===== config.mk =====
export PLATFORM = ihp-sg13g2
export DESIGN_NAME = hazard_stall_unit
export DESIGN_NICKNAME = d
export VERILOG_FILES = /design/src/rtl/hazard_stall_unit.sv
export SDC_FILE = /design/constraint.sdc
export NUM_CORES = 1
export LEC_CHECK = 0
export ABC_AREA = 1
export BUFFER_PORTS_ARGS = -buffer_cell sg13g2_buf_4
export CORE_ASPECT_RATIO = 0.7
export CORE_MARGIN = 24
export CORE_UTILIZATION = 42
export DETAILED_ROUTE_END_ITERATION = 16
export HOLD_SLACK_MARGIN = 0.03
export PLACE_DENSITY = 0.67
export SETUP_SLACK_MARGIN = 0.2
export SLEW_MARGIN = 15
export SYNTH_ARGS = -nofsm -noshare
export SYNTH_HDL_FRONTEND = slang
export SYNTH_SLANG_ARGS = --single-unit

===== constraint.sdc =====
create_clock -name clk -period 1.8 [get_ports clk]
set_input_delay 0.09 -clock clk [delete_from_list [all_inputs] [get_ports clk]]
set_output_delay 0.09 -clock clk [all_outputs]
set_load 0.02 [all_outputs]

===== src/rtl/hazard_stall_unit.sv =====
// hazard_stall_unit: detects load-use and multiply/divide hazards that bypassing
// cannot resolve, freezes IF/ID and bubbles ID/EX, tracks the in-flight MD op
// and keeps a saturating stall-cycle counter.
module hazard_stall_unit #(
  parameter int unsigned MD_LAT = 4
) (
  input  logic        clk,
  input  logic        rst,
  input  logic        ID_valid,
  input  logic        ID_flush,
  input  logic [4:0]  ID_Rs,
  input  logic [4:0]  ID_Rt,
  input  logic        ID_use_rs,
  input  logic        ID_use_rt,
  input  logic        ID_is_md,
  input  logic [4:0]  ID_WR,
  input  logic        EX_MemRead,
  input  logic [4:0]  EX_WR_out,
  output logic        stall,
  output logic        PC_Write,
  output logic        IF_ID_Write,
  output logic        ID_EX_Bubble,
  output logic        md_busy,
  output logic        md_done,
  output logic [4:0]  md_WR_out,
  output logic [15:0] stall_cnt
);

  localparam int unsigned CNT_W  = 4;
  localparam int unsigned REG_W  = 5;
  localparam int unsigned SCNT_W = 16;

  logic [CNT_W-1:0]  r_md_cnt;
  logic [REG_W-1:0]  r_md_dest;
  logic [SCNT_W-1:0] r_stall_cnt;

  logic w_rd_rs;
  logic w_rd_rt;
  logic w_load_use;
  logic w_md_data;
  logic w_md_struct;
  logic w_stall;
  logic w_issue;

  // Hazard detection; a flushed instruction or an asserted reset never stalls.
  always_comb begin
    w_rd_rs     = ID_valid & ID_use_rs;
    w_rd_rt     = ID_valid & ID_use_rt;
    w_load_use  = EX_MemRead & (EX_WR_out != '0) &
                  ((w_rd_rs & (EX_WR_out == ID_Rs)) | (w_rd_rt & (EX_WR_out == ID_Rt)));
    w_md_data   = (r_md_cnt != '0) & (r_md_dest != '0) &
                  ((w_rd_rs & (r_md_dest == ID_Rs)) | (w_rd_rt & (r_md_dest == ID_Rt)));
    // md_cnt == 1 is the writeback cycle, so a new MD may issue then.
    w_md_struct = ID_valid & ID_is_md & (r_md_cnt > CNT_W'(1));
    w_stall     = rst & ~ID_flush & (w_load_use | w_md_data | w_md_struct);
    w_issue     = ID_valid & ID_is_md & ~ID_flush & ~w_stall;
  end

  // MD countdown/destination tracking; a new issue overrides the decrement.
  always_ff @(posedge clk or negedge rst) begin
    if (!rst) begin
      r_md_cnt  <= '0;
      r_md_dest <= '0;
    end else if (w_issue) begin
      r_md_cnt  <= CNT_W'(MD_LAT);
      r_md_dest <= ID_WR;
    end else if (r_md_cnt != '0) begin
      r_md_cnt  <= r_md_cnt - CNT_W'(1);
    end
  end

  // Saturating count of stalled cycles for performance debug.
  always_ff @(posedge clk or negedge rst) begin
    if (!rst) begin
      r_stall_cnt <= '0;
    end else if (w_stall && (r_stall_cnt != '1)) begin
      r_stall_cnt <= r_stall_cnt + SCNT_W'(1);
    end
  end

  // Pipeline control and status outputs.
  always_comb begin
    stall        = w_stall;
    PC_Write     = ~w_stall;
    IF_ID_Write  = ~w_stall;
    ID_EX_Bubble = w_stall;
    md_busy      = (r_md_cnt != '0);
    md_done      = (r_md_cnt == CNT_W'(1));
    md_WR_out    = r_md_dest;
    stall_cnt    = r_stall_cnt;
  end

endmodule


===== ihp-sg13g2_excerpts/config.mk =====
# Some lines of ihp-sg13g2/config.mk
# A value set with ?= is a default, which the design's own settings replace.
export DONT_USE_CELLS += \
sg13g2_lgcp_1 \
sg13g2_sighold \
sg13g2_slgcp_1 \
sg13g2_dfrbp_2
export IO_PLACER_V ?= Metal2
export IO_PLACER_H ?= Metal3
export CORE_MARGIN ?= 17.5
export PLACE_DENSITY ?= 0.65
export MIN_ROUTING_LAYER    ?= Metal2
export MAX_ROUTING_LAYER    ?= Metal5

===== ihp-sg13g2_excerpts/tech.lef =====
# Some lines of ihp-sg13g2/lef/sg13g2_tech.lef
LAYER Metal2
  TYPE ROUTING ;
  DIRECTION VERTICAL ;
  PITCH 0.48 ;
  WIDTH 0.20 ;
END Metal2
LAYER Metal3
  TYPE ROUTING ;
  DIRECTION HORIZONTAL ;
  PITCH 0.42 ;
  WIDTH 0.20 ;
END Metal3
LAYER Metal4
  TYPE ROUTING ;
  DIRECTION VERTICAL ;
  PITCH 0.48 ;
  WIDTH 0.20 ;
END Metal4
LAYER Metal5
  TYPE ROUTING ;
  DIRECTION HORIZONTAL ;
  PITCH 0.42 ;
  WIDTH 0.20 ;
END Metal5
# Some lines of ihp-sg13g2/lef/sg13g2_stdcell.lef
SITE CoreSite
  CLASS CORE ;
  SIZE 0.48 BY 3.78 ;
END CoreSite

===== ihp-sg13g2_excerpts/setRC.tcl =====
# Some lines of ihp-sg13g2/setRC.tcl
# kohm/um and pF/um, for estimates until the routed wires are extracted.
set_layer_rc -layer Metal2 -resistance 2.53519E-03 -capacitance 1.69121E-04
set_layer_rc -layer Metal3 -resistance 1.54329E-03 -capacitance 1.82832E-04
set_layer_rc -layer Metal4 -resistance 6.31424E-04 -capacitance 1.66454E-04
set_layer_rc -layer Metal5 -resistance 6.84051E-04 -capacitance 8.57431E-05
set_wire_rc -signal -resistance 2.07259E-03 -capacitance 1.73072E-04
set_wire_rc -clock -resistance 2.48603E-03 -capacitance 1.44812E-04

===== ihp-sg13g2_excerpts/cells.lib =====
/* Excerpt of the cell library that the flow read, with its values unchanged. It holds, for a
   selection of cell families, the type with the most instances after synthesis (run 1). Some cells
   of the worst setup path after layout (run 1) are included. Delay tables are given for some arcs
   of that path. Everything else is left out. */
/* ihp-sg13g2/lib/sg13g2_stdcell_typ_1p20V_25C.lib */
library (sg13g2_stdcell_typ_1p20V_25C) {
  delay_model : table_lookup;
  capacitive_load_unit (1,pf);
  leakage_power_unit : "1pW";
  time_unit : "1ns";
  voltage_unit : "1V";
  input_threshold_pct_fall : 50;
  input_threshold_pct_rise : 50;
  nom_temperature : 25;
  nom_voltage : 1.2;
  output_threshold_pct_fall : 50;
  output_threshold_pct_rise : 50;
  slew_lower_threshold_pct_fall : 20;
  slew_lower_threshold_pct_rise : 20;
  slew_upper_threshold_pct_fall : 80;
  slew_upper_threshold_pct_rise : 80;
  operating_conditions (sg13g2_stdcell_typ_1p20V_25C) {
    process : 1;
    temperature : 25;
    voltage : 1.2;
  }
  lu_table_template (TIMING_DELAY_7x7ds1) {
    variable_1 : input_net_transition;
    variable_2 : total_output_net_capacitance;
  }
  cell (sg13g2_buf_2) {
    area : 9.072;
    pin (X) {
      direction : "output";
      function : "A";
      timing () {
        related_pin : "A";
        timing_sense : positive_unate;
        timing_type : combinational;
        cell_fall (TIMING_DELAY_7x7ds1) {
          index_1 ("0.0186, 0.0966, 0.174, 0.3294, 0.6408, 1.263, 2.5074");
          index_2 ("0.001, 0.0468, 0.078, 0.1296, 0.216, 0.36, 0.6");
          values ( \
            "0.0610477, 0.122568, 0.157706, 0.215185, 0.311077, 0.470558, 0.736255", \
            "0.0973287, 0.160149, 0.195372, 0.252816, 0.348678, 0.508213, 0.773823", \
            "0.121182, 0.185907, 0.221283, 0.278717, 0.374545, 0.533945, 0.799671", \
            "0.154834, 0.224317, 0.259635, 0.317004, 0.4127, 0.572011, 0.837483", \
            "0.200369, 0.278554, 0.314848, 0.371552, 0.466412, 0.625818, 0.890958", \
            "0.25536, 0.348347, 0.386094, 0.442896, 0.537948, 0.696205, 0.961124", \
            "0.323575, 0.436744, 0.478766, 0.539276, 0.635419, 0.794093, 1.05872" \
          );
        }
      }
    }
    pin (A) {
      direction : "input";
      capacitance : 0.00261926;
    }
  }
  cell (sg13g2_dfrbpq_1) {
    area : 48.9888;
    cell_leakage_power : 510.516;
    pin (Q) {
      direction : "output";
      function : "IQ";
    }
    pin (CLK) {
      direction : "input";
      capacitance : 0.00276968;
    }
    pin (D) {
      direction : "input";
      capacitance : 0.00141962;
    }
    pin (RESET_B) {
      direction : "input";
      capacitance : 0.00508666;
    }
    ff (IQ,IQN) {
      clear : "RESET_B'";
      clocked_on : "CLK";
      next_state : "D";
    }
  }
  cell (sg13g2_inv_1) {
    area : 5.4432;
    cell_leakage_power : 63.0032;
    pin (Y) {
      direction : "output";
      function : "!(A)";
    }
    pin (A) {
      direction : "input";
      capacitance : 0.00286745;
    }
  }
  cell (sg13g2_nand2_1) {
    area : 7.2576;
    cell_leakage_power : 81.2456;
    pin (Y) {
      direction : "output";
      function : "!(A*B)";
    }
    pin (A) {
      direction : "input";
      capacitance : 0.00288593;
    }
    pin (B) {
      direction : "input";
      capacitance : 0.00297812;
    }
  }
  cell (sg13g2_nand2_2) {
    area : 10.8864;
    pin (Y) {
      direction : "output";
      function : "!(A*B)";
      timing () {
        related_pin : "A";
        timing_sense : negative_unate;
        timing_type : combinational;
        cell_fall (TIMING_DELAY_7x7ds1) {
          index_1 ("0.0186, 0.0966, 0.174, 0.3294, 0.6408, 1.263, 2.5074");
          index_2 ("0.001, 0.0468, 0.078, 0.1296, 0.216, 0.36, 0.6");
          values ( \
            "0.027759, 0.128487, 0.194985, 0.3049, 0.488909, 0.795165, 1.30555", \
            "0.0486642, 0.169885, 0.237191, 0.347275, 0.531201, 0.837848, 1.34838", \
            "0.0604594, 0.205843, 0.277278, 0.388975, 0.572965, 0.879277, 1.39052", \
            "0.0763355, 0.262417, 0.345925, 0.467489, 0.655471, 0.962134, 1.4726", \
            "0.099341, 0.346731, 0.452737, 0.598365, 0.809961, 1.12933, 1.64114", \
            "0.131764, 0.467953, 0.607116, 0.796369, 1.05556, 1.42464, 1.97195", \
            "0.178595, 0.631576, 0.82412, 1.07624, 1.41814, 1.88283, 2.53313" \
          );
        }
      }
    }
    pin (A) {
      direction : "input";
      capacitance : 0.00559162;
    }
    pin (B) {
      direction : "input";
      capacitance : 0.00571313;
    }
  }
  cell (sg13g2_nor2_1) {
    area : 7.2576;
    cell_leakage_power : 82.9235;
    pin (Y) {
      direction : "output";
      function : "!(A+B)";
    }
    pin (A) {
      direction : "input";
      capacitance : 0.00304068;
    }
    pin (B) {
      direction : "input";
      capacitance : 0.00291906;
    }
  }
}

# Cells and area after synthesis (run 1), for the excerpt's cell types
[synth_cells_by_type]
columns = ["lib_cell", "count", "total_area_um2"]
rows = [
  ["nand2_1", 44, 319.3],
  ["inv_1", 26, 141.5],
  ["dfrbpq_1", 25, 1224.7],
  ["nor2_1", 16, 116.1],
  ["nand2_2", 12, 130.6],
  ["buf_2", 1, 9.1],
  ["other types (14)", 94, 1010.6],
  ["total", 218, 2952.0],
]

# Cell delays on the worst setup path of the routed design (run 1)
# With extracted wires. A load is pins plus wire; the timer also models wire resistance, so a delay can differ from the table's value at that load.
[layout_launch]
path_kind = "reg2reg"
launch_clk_at_ns = 0.1878
[layout_arcs]
columns = ["lib_cell", "pins", "edge_in_out", "input_wire_delay_ns", "input_transition_ns", "fanout", "output_load_pF", "arc_delay_ns"]
rows = [
  ["dfrbpq_2", "CLK -> Q", "rise -> rise", 0.0000, 0.0465, 4, 0.0213, 0.2127],
  ["nand2_2", "A -> Y", "rise -> fall", 0.0002, 0.0553, 3, 0.0158, 0.0733],
  ["nor3_2", "B -> Y", "fall -> rise", 0.0002, 0.0623, 2, 0.0110, 0.1236],
  ["nand4_1", "A -> Y", "rise -> fall", 0.0002, 0.1041, 2, 0.0097, 0.1576],
  ["nor3_2", "C -> Y", "fall -> rise", 0.0001, 0.1454, 2, 0.0063, 0.1043],
  ["nand3_1", "A -> Y", "rise -> fall", 0.0000, 0.0927, 2, 0.0117, 0.1382],
  ["nor3_2", "B -> Y", "fall -> rise", 0.0001, 0.1240, 3, 0.0100, 0.1364],
  ["nand3_1", "A -> Y", "rise -> fall", 0.0001, 0.1047, 2, 0.0101, 0.1320],
  ["buf_2", "A -> X", "fall -> fall", 0.0000, 0.1134, 2, 0.0101, 0.1150],
  ["buf_2", "A -> X", "fall -> fall", 0.0000, 0.0310, 5, 0.0216, 0.0944],
  ["nand3_1", "A -> Y", "fall -> rise", 0.0003, 0.0450, 1, 0.0038, 0.0424],
  ["nand2_1", "B -> Y", "rise -> fall", 0.0000, 0.0401, 1, 0.0055, 0.0612],
]
[layout_capture]
arrival_time_ns = 1.5805
required_time_ns = 1.8733
slack_ns = 0.2929

==> out/metrics.yaml, run 1 <==
drc: 0
slowest_delay_ns: 0.21
fp.coreArea_um2: 6420
start_kind: "flop"
firstDrtPassIters: 4
dieArea_um2: 17500
hold_violations: 0
gp_congestion: 0.493
period_share: 0.837
cp_data_arrival_time_ns: 1.58
p_leak_nw: 172
routed_wl_mm: 6.83
track_usage: 0.0522
cp.required_ns: 1.87
via_count: 1564
drive_above_1_share: 0.327
slowest_stage: "dfrbpq_2"
cts_tree: "built"
drt_iter0_drc: 102
post-route-min-period_ns: 1.51
run_status: "finished, final reports clean"
grt_pass1_vias: 1711
nets: 333
worstHoldStart: "ID_WR[2]"
p_total_mw: 1.66
syn2layout_area_growth_pct: 38.5
slew_viol_final: 0
power_density_nw_per_um2: 407
synth_nets: 246
grt_pass1_wl_mm: 10.4
cts_made_buffers: 5
path_clk_slew_ns: 0.05
htreeDepth: 2
fin_skew_ns: 0.00159
setup-tns-final_ns: 0
netlist_area_um2: 2950
die_w_um: 148
fin_area_um2: 4090
diodes: 0
overflow: 0
ys_types: 20
post_dp_cell_area_um2: 3780
dp_hpwl_mm: 5.50
tightest_slew_ns: 0.228
ant_nets: 0
grt_max_degree: 9
root_buffer: "buf_4"
ir_worst_vdd_uv: 3630
fmax_ghz: 0.664
clock_path_buffers: 2
io_buffers: 54
holdWs_ns: 0.0682
fp-row-count: 17
ys_warn_count: 1
rsz0062_at_grt: "true"
syn_avg_cell_area_um2: 13.5
cp_cell_sequence: "nand2_2 > nor3_2 > nand4_1 > nor3_2 > nand3_1 > nor3_2 > nand3_1 > buf_2 > buf_2 > nand3_1 > nand2_1"
postLayoutCoreUtil: 0.637
syn_inst: 218
die_h_um: 118
io_pins: 55
synth-seq-cells: 25
via_per_inst: 5.11
seq_area_frac_synth: 0.415
critPathKind: "flop to flop"
wire_per_inst_um: 22.3
start_util: 0.460
end_kind: "flop"
drv_cap: 0
crit_start: "stall_cnt[0]"
hold_class: "input port to flop"
antenna_found_initial: 0
cts_num_sinks: 25
n_tap_cell: 0
setup_viol: 0
rr_startpoint: "stall_cnt[0]"
slew_headroom: 0.909
fanout_violations: 0
n_fill_cell: 347
clkLatencyLatePin_ns: 0.19
worstPathMaxFanout: 5
## layer usage
layer,share of wire,routed length (µm),up-vias,track usage
Metal5,0,0,-,0
Metal3,0.44,3040,9,0.0921
Metal2,0.55,3760,673,0.119
Metal4,0.0051,35,0,0
Metal1,-,-,882,-
## registers in the layout, indices dropped and copies added, names as in the netlist
| name | flops |
|---|---|
| stall_cnt | 16 |
| md_WR_out | 5 |
| r_md_cnt | 4 |
## power breakdown
group | internal [mW] | total (mW) | switching (mW)
clock | 0.108 | 0.225 | 0.117
combinational | 0.247 | 0.488 | 0.241
sequential | 0.882 | 0.951 | 0.0693
total | 1.24 | 1.66 | 0.427
## through the flow
step | setup WS, ns | std cells
4_1_cts | 0.207 | 291
2_1_floorplan | 0.108 | 218
5_1_grt | 0.166 | 306
3_5_place_dp | 0.155 | 280
3_3_place_gp | 0.129 | 280
6_report | 0.293 | 306
## cell families after synthesis
kind of cell | share of synthesized area
compound gates | 0.0461
xor+xnor | 0.103
buf+inv | 0.0688
flops | 0.415
simple gates | 0.367
## cell type report
cell class / count / area [µm²] / share of cell area
multi-input combinational: 161 / 1550 / 0.380
sequential: 25 / 1240 / 0.303
timing repair buffer: 86 / 1070 / 0.260
inverter: 26 / 143 / 0.0350
clock buffer: 5 / 72.6 / 0.0177
clock inverter: 3 / 16.3 / 0.00399
## final timing paths
kind	end	slack, ns	cells after the start
min	md_WR_out[2]	0.07	3
min reg2reg	stall_cnt[3]	0.30	2
max	stall_cnt[2]	0.29	11
max in group asynchronous	md_WR_out[0]	1.19	3
max reg2reg	stall_cnt[2]	0.29	11
min in group asynchronous	stall_cnt[5]	0.11	1
## worst max-delay path, delay by kind of cell (launching register included)
kind | cells | cell delay (ns)
DFF | 1 | 0.21
buffers and inverters | 2 | 0.21
and+or+nand+nor | 9 | 0.96
## cell usage after synthesis (all sizes together)
cell type,number,area [µm²]
a21oi,7,63.5
buf,6,61.7
dfrbpq,25,1220
inv,26,142
nand2,56,450
nand2b,7,63.5
nand3,21,191
nand3b,2,25.4
nand4,3,32.7
nor2,16,116
nor2b,4,36.3
nor3,15,158
nor4,1,10.9
o21ai,8,72.6
xnor2,7,102
xor2,14,203
## cell usage in the layout, fill, tap and decap left out, types with 8 or more instances in the layout
cell type	synthesis	layout
nor3_1	12	11
nand2_2	12	14
buf_4	0	62
dfrbpq_2	0	8
dfrbpq_1	25	17
buf_1	4	22
xor2_1	14	14
inv_1	26	28
nand2_1	44	42
o21ai_1	8	8
nand3_1	21	21
nor2_1	16	12
## repair_timing
action | CTS | global route
pin swaps | 1 | 6
hold buffers | 0 | 0
setup endpoints to repair | 17 | 25
gates resized for setup | 6 | 21
setup buffers | 3 | 15
(Power assumes the default switching activity.)
==> run 2: changes to the inputs <==
- clock period: 1.8 -> 1.5 ns (I/O delays scaled with it)
==> run 2 against run 1 <==
- the flow now finishes with violations (negative setup slack)
- cell area is 10% higher
- maximum frequency grew 0.24%
- register-to-register slack worse by 0.30 ns
- worst hold slack worse by 0.029 ns
- worst setup slack lost 0.30 ns
- critical path type unchanged
- sequential share of layout area is 2.8 points lower
- first-iteration DRC count is 26% lower
- critical endpoint is now stall_cnt[6]
- sequential power increased by 19%
- utilization increased by 6.6 points
- clock skew up 0.0014 ns
- wire length up 4.2%
==> out/metrics.yaml, run 2 (synthesis gave the netlist of run 1 again) <==
path_clk_slew_ns: 0.05  # about the same
die_h_um: 118  # unchanged
r2r_cells: 11  # unchanged
hold-path-endpoint: "md_WR_out[0]"
start_util: 0.460  # unchanged
metal4_length_um: 189  # +440%
grt_max_degree: 9  # unchanged
die_w_um: 148  # unchanged
power_density_nw_per_um2: 471  # +16%
setup_viol: 5  # +5
cp_data_arrival_time_ns: 1.59  # about the same
ir_worst_vdd_uv: 7500  # +110%
holdWs_ns: 0.0397  # -0.0285 ns
fin_skew_ns: 0.00297  # +0.00138 ns
min_path_cells: 3  # unchanged
final_cell_mix: "buf_4 (57), buf_1 (36), nand2_2 (31)"
firstDrtPassIters: 4  # unchanged
antenna_found_initial: 0  # unchanged
root_buffer: "buf_4"
rr_startpoint: "stall_cnt[1]"
wl_metal3_mm: 3.19  # +4.9%
slew_viol_final: 0  # unchanged
cp.required_ns: 1.58  # -0.29 ns
setup-tns-final_ns: -0.0106  # -0.0106 ns
worstPathMaxFanout: 6  # +1
ant_nets: 0  # unchanged
tightest_slew_ns: 0.254  # +0.0265 ns
wire_per_inst_um: 21.8  # -2.5%
worst_slack_ns: -0.00346  # -0.296 ns
p_leak_nw: 156  # -9.7%
postLayoutCoreUtil: 0.703  # +0.0659
io_buffers: 54  # unchanged
drv_cap: 0  # unchanged
end_kind: "flop"
gp_congestion: 0.492  # about the same
io_pins: 55  # unchanged
grt_pass1_vias: 1724  # +0.76%
slew_headroom: 0.899  # -0.0106
grt_pass1_wl_mm: 10.9  # +4.1%
drt_iter0_drc: 75  # -26%
syn2layout_area_growth_pct: 52.9
period_share: 1.00  # +0.165
diodes: 0  # unchanged
via_count: 1682  # +7.5%
clkLatencyLatePin_ns: 0.20  # about the same
post-place-ws_ns: 0.00864  # -0.147 ns
drc: 0  # unchanged
via_per_inst: 5.14  # +0.64%
track_usage: 0.0556  # +0.00343
violations: "negative setup slack"
dieArea_um2: 17500  # unchanged
metal2_length_mm: 3.73  # -0.69%
rsz0062_at_grt: "true"
cts_num_sinks: 25  # unchanged
critPathKind: "flop to flop"
p_total_mw: 2.13  # +28%
fmax_ghz: 0.665  # +0.24%
routed_wl_mm: 7.12  # +4.2%
cts_made_buffers: 5  # unchanged
dp_hpwl_mm: 5.59  # +1.5%
post-route-min-period_ns: 1.50  # -0.00366 ns
largest_reg_flops: 16  # unchanged
fp-row-count: 17  # unchanged
hold_class: "input port to flop"
hold_violations: 0  # unchanged
start_kind: "flop"
reg2reg_slack_ns: -0.003  # -0.30 ns
n_tap_cell: 0  # unchanged
run_status: "complete, but fails checks"
overflow: 0  # unchanged
drive_above_1_share: 0.404  # +0.0769
fanout_violations: 0  # unchanged
layout_commonest_cell: "buf_4"
htreeDepth: 2  # unchanged
fp.coreArea_um2: 6420  # unchanged
worstHoldStart: "ID_WR[0]"
cts_tree: "built"
clock_path_buffers: 2  # unchanged
nets: 354  # +6.3%
r2r_end: "stall_cnt[6]"
==> run 2: metrics by stage <==
| step | std cells | instance area [µm²] |
|---|---|---|
| after floorplan | 218 | 2980 |
| after global placement | 290 | 3900 |
| after detailed placement | 290 | 3900 |
| after CTS | 309 | 4220 |
| after global routing | 327 | 4510 |
| final | 327 | 4510 |
==> run 2: power by group <==
| group | switching [mW] | total [mW] | internal, mW |
|---|---|---|---|
| sequential | 0.0691 | 1.13 | 1.06 |
| combinational | 0.341 | 0.713 | 0.373 |
| clock | 0.156 | 0.286 | 0.129 |
| total | 0.566 | 2.13 | 1.56 |
==> run 2: critical path, cell delays in order, from the launching register on <==
cell	delay (ns)
dfrbpq_2	0.20
nand2_2	0.07
nor3_2	0.09
nand4_1	0.16
nor3_2	0.14
nand3_1	0.12
nor3_2	0.11
nand3_1	0.19
nand2_2	0.12
buf_8	0.11
nand2_2	0.05
nand2_2	0.03
==> run 2: worst max-delay path by stage <==
stage,start,to,slack (ns),cells after the start
floorplan,stall_cnt[0],stall_cnt[4],-0.19,11
global placement,stall_cnt[2],stall_cnt[0],0.04,11
detailed placement,stall_cnt[2],stall_cnt[12],0.009,11
CTS,stall_cnt[0],stall_cnt[12],0.03,11
global route,stall_cnt[1],stall_cnt[12],-0.1,11
finish,stall_cnt[1],stall_cnt[6],-0.003,11
==> run 2: area by class of cell <==
cell class,instances,area [µm²]
clock buffer,5,72.6
sequential,25,1240
fill,312,1900
timing repair buffer,107,1360
multi-input combinational,161,1670
clock inverter,3,16.3
inverter,26,152
==> run 2: repair_timing <==
action                                  CTS  global route
hold endpoints to repair                  0             2
resized for setup                        27            31
hold buffers                              0             2
pin swaps                                16            13
endpoints found under the setup margin   27            28
setup buffers                            11            16
==> run 2: layer usage <==
layer,global-route usage,vias to the layer above,share of wire
Metal2,0.131,716,0.52
Metal1,-,932,-
Metal5,0,-,0.00098
Metal4,0,2,0.027
Metal3,0.0955,32,0.45
==> run 3: changes to the inputs <==
- BUFFER_PORTS_ARGS: -buffer_cell sg13g2_buf_4 -> default
- DONT_BUFFER_PORTS: default -> 1
- HOLD_SLACK_MARGIN: 0.03 -> default
- PLACE_DENSITY: 0.67 -> default
==> run 3 against run 2 <==
- maximum frequency is 0.88% higher
- non-clock buffer count is 49 lower
- final cell count is 15% lower
- critical path depth stayed put
- wire length hardly changed
- the flow now finishes without violations
- global-route usage is 0.14 points lower
- die area stayed put
- sequential share of layout area is 4.9 points higher
- first-iteration DRC count is 15% lower
- worst hold slack better by 0.081 ns
- via count is 9.3% lower
==> out/metrics.yaml, run 3 (synthesis gave the netlist of run 1 again) <==
run_status: "finished, final reports clean"
grt_pass1_vias: 1616  # -6.3%
fanout_violations: 0  # unchanged
fin_skew_ns: 0.00765  # +0.00468 ns
drc: 0  # unchanged
top_layer_used: "Metal4"
n_fill_cell: 367  # +18%
end_kind: "flop"
die_w_um: 148  # unchanged
path_clk_slew_ns: 0.05  # about the same
root_buffer: "buf_4"
gp_congestion: 0.491  # -0.20%
n_tap_cell: 0  # unchanged
fmax_ghz: 0.671  # +0.88%
fp.coreArea_um2: 6420  # unchanged
power_density_nw_per_um2: 519  # +10%
hold_class: "input port to flop"
slew_viol_final: 0  # unchanged
p_total_mw: 1.98  # -6.7%
overflow: 0  # unchanged
start_kind: "flop"
routed_wl_mm: 7.12  # about the same
post-route-min-period_ns: 1.49  # -0.0131 ns
ant_nets: 0  # unchanged
antenna_found_initial: 0  # unchanged
slowest_stage: "dfrbpq_2"
via_per_inst: 5.49  # +6.6%
wire_per_inst_um: 25.6  # +18%
diodes: 0  # unchanged
metal2_length_mm: 3.91  # +4.6%
layout_commonest_cell: "buf_1"
drive_above_1_share: 0.299  # -0.105
tightest_slew_ns: 0.255  # +0.000155 ns
ir_worst_vdd_uv: 3620  # -52%
critPathBufInv: 1  # unchanged
clkLatencyLatePin_ns: 0.20  # about the same
io_pins: 55  # unchanged
crit_top_cell: "nand2_2"
wl_metal3_mm: 3.21  # +0.66%
io_buffers: 0  # -100%
firstDrtPassIters: 4  # unchanged
critPathKind: "flop to flop"
metal4_length_um: 7  # -96%
slew_headroom: 0.898  # about the same
syn2layout_area_growth_pct: 29.6
htreeDepth: 2  # unchanged
p_leak_nw: 184  # +18%
setup-tns-final_ns: 0  # +0.0106 ns
cp.required_ns: 1.59  # about the same
start_util: 0.460  # unchanged
slowest_delay_ns: 0.19  # about the same
post-place-ws_ns: -0.0441  # -0.0528 ns
cp_data_arrival_time_ns: 1.58  # about the same
nets: 305  # -14%
cp_cell_sequence: "nand2_2 > nor3_2 > nand4_1 > nor3_2 > nand3_1 > nor3_2 > nand3_1 > nand2_2 > buf_8 > nand2_2 > nand2_2"
critPathTopFamily: "simple AND/OR/NAND/NOR gates"
cts_made_buffers: 5  # unchanged
die_h_um: 118  # unchanged
postLayoutCoreUtil: 0.596  # -0.107
clock_path_buffers: 2  # unchanged
fp-row-count: 17  # unchanged
final_cell_mix: "buf_1 (37), nand2_2 (36), inv_1 (27)"
worstPathMaxFanout: 7  # +1
drv_cap: 0  # unchanged
dieArea_um2: 17500  # unchanged
largest_reg_flops: 16  # unchanged
worst_slack_ns: 0.00965  # +0.0131 ns
dp_hpwl_mm: 5.20  # -7.0%
period_share: 0.994  # -0.00874
rsz0062_at_grt: "true"
hold_violations: 0  # unchanged
grt_max_degree: 17  # +8
drt_iter0_drc: 64  # -15%
via_count: 1525  # -9.3%
setup_viol: 0  # -5
cts_num_sinks: 25  # unchanged
cts_tree: "built"
track_usage: 0.0542  # -0.00143
grt_pass1_wl_mm: 10.5  # -3.1%
run 3: path summary, 6_finish.rpt:
path                                   start            to  slack [ns]  cells after the start
min in group asynchronous                rst  stall_cnt[6]        0.35                      1
worst max-delay path            stall_cnt[0]  stall_cnt[4]        0.01                     11
worst min-delay path                ID_flush  stall_cnt[3]        0.12                      4
worst min register to register   r_md_cnt[3]   r_md_cnt[3]        0.31                      2
worst max register to register  stall_cnt[0]  stall_cnt[4]        0.01                     11
max in group asynchronous                rst   r_md_cnt[0]        0.55                      3
run 3: worst reg2reg max path, stage delays in order, from the launching register on:
cell      delay, ns
dfrbpq_2       0.19
nand2_2        0.06
nor3_2         0.10
nand4_1        0.18
nor3_2         0.16
nand3_1        0.15
nor3_2         0.10
nand3_1        0.16
nand2_2        0.09
buf_8          0.10
nand2_2        0.05
nand2_2        0.04
run 3: timing repair:
item	in CTS	in global routing
gates cloned	0	0
pin swaps	17	21
hold buffers	6	1
hold endpoints to repair	20	1
endpoints found under the setup margin	27	28
setup buffers	11	7
resized for setup	31	37
run 3: power by group:
group	internal [mW]	total (mW)	switching (mW)
clock	0.129	0.283	0.153
sequential	1.06	1.12	0.0673
combinational	0.251	0.577	0.325
run 3: layout make-up:
type / instances / area (µm²) / share of cell area
clock buffer: 5 / 72.6 / 0.0190
clock inverter: 3 / 16.3 / 0.00427
inverter: 26 / 149 / 0.0389
multi-input combinational: 161 / 1700 / 0.445
sequential: 25 / 1240 / 0.324
timing repair buffer: 58 / 644 / 0.168
run 3: through the flow:
step,std cells,hold slack [ns],instance area (µm²)
2_1_floorplan,218,0.172,2980
3_3_place_gp,242,0.187,3140
3_5_place_dp,242,0.186,3140
4_1_cts,267,0.00724,3560
5_1_grt,278,0.119,3820
6_report,278,0.121,3820
run 3: layer usage:
metal,vias up,global-route usage
Metal5,-,0
Metal4,0,0
Metal3,2,0.0941
Metal2,687,0.126
Metal1,836,-
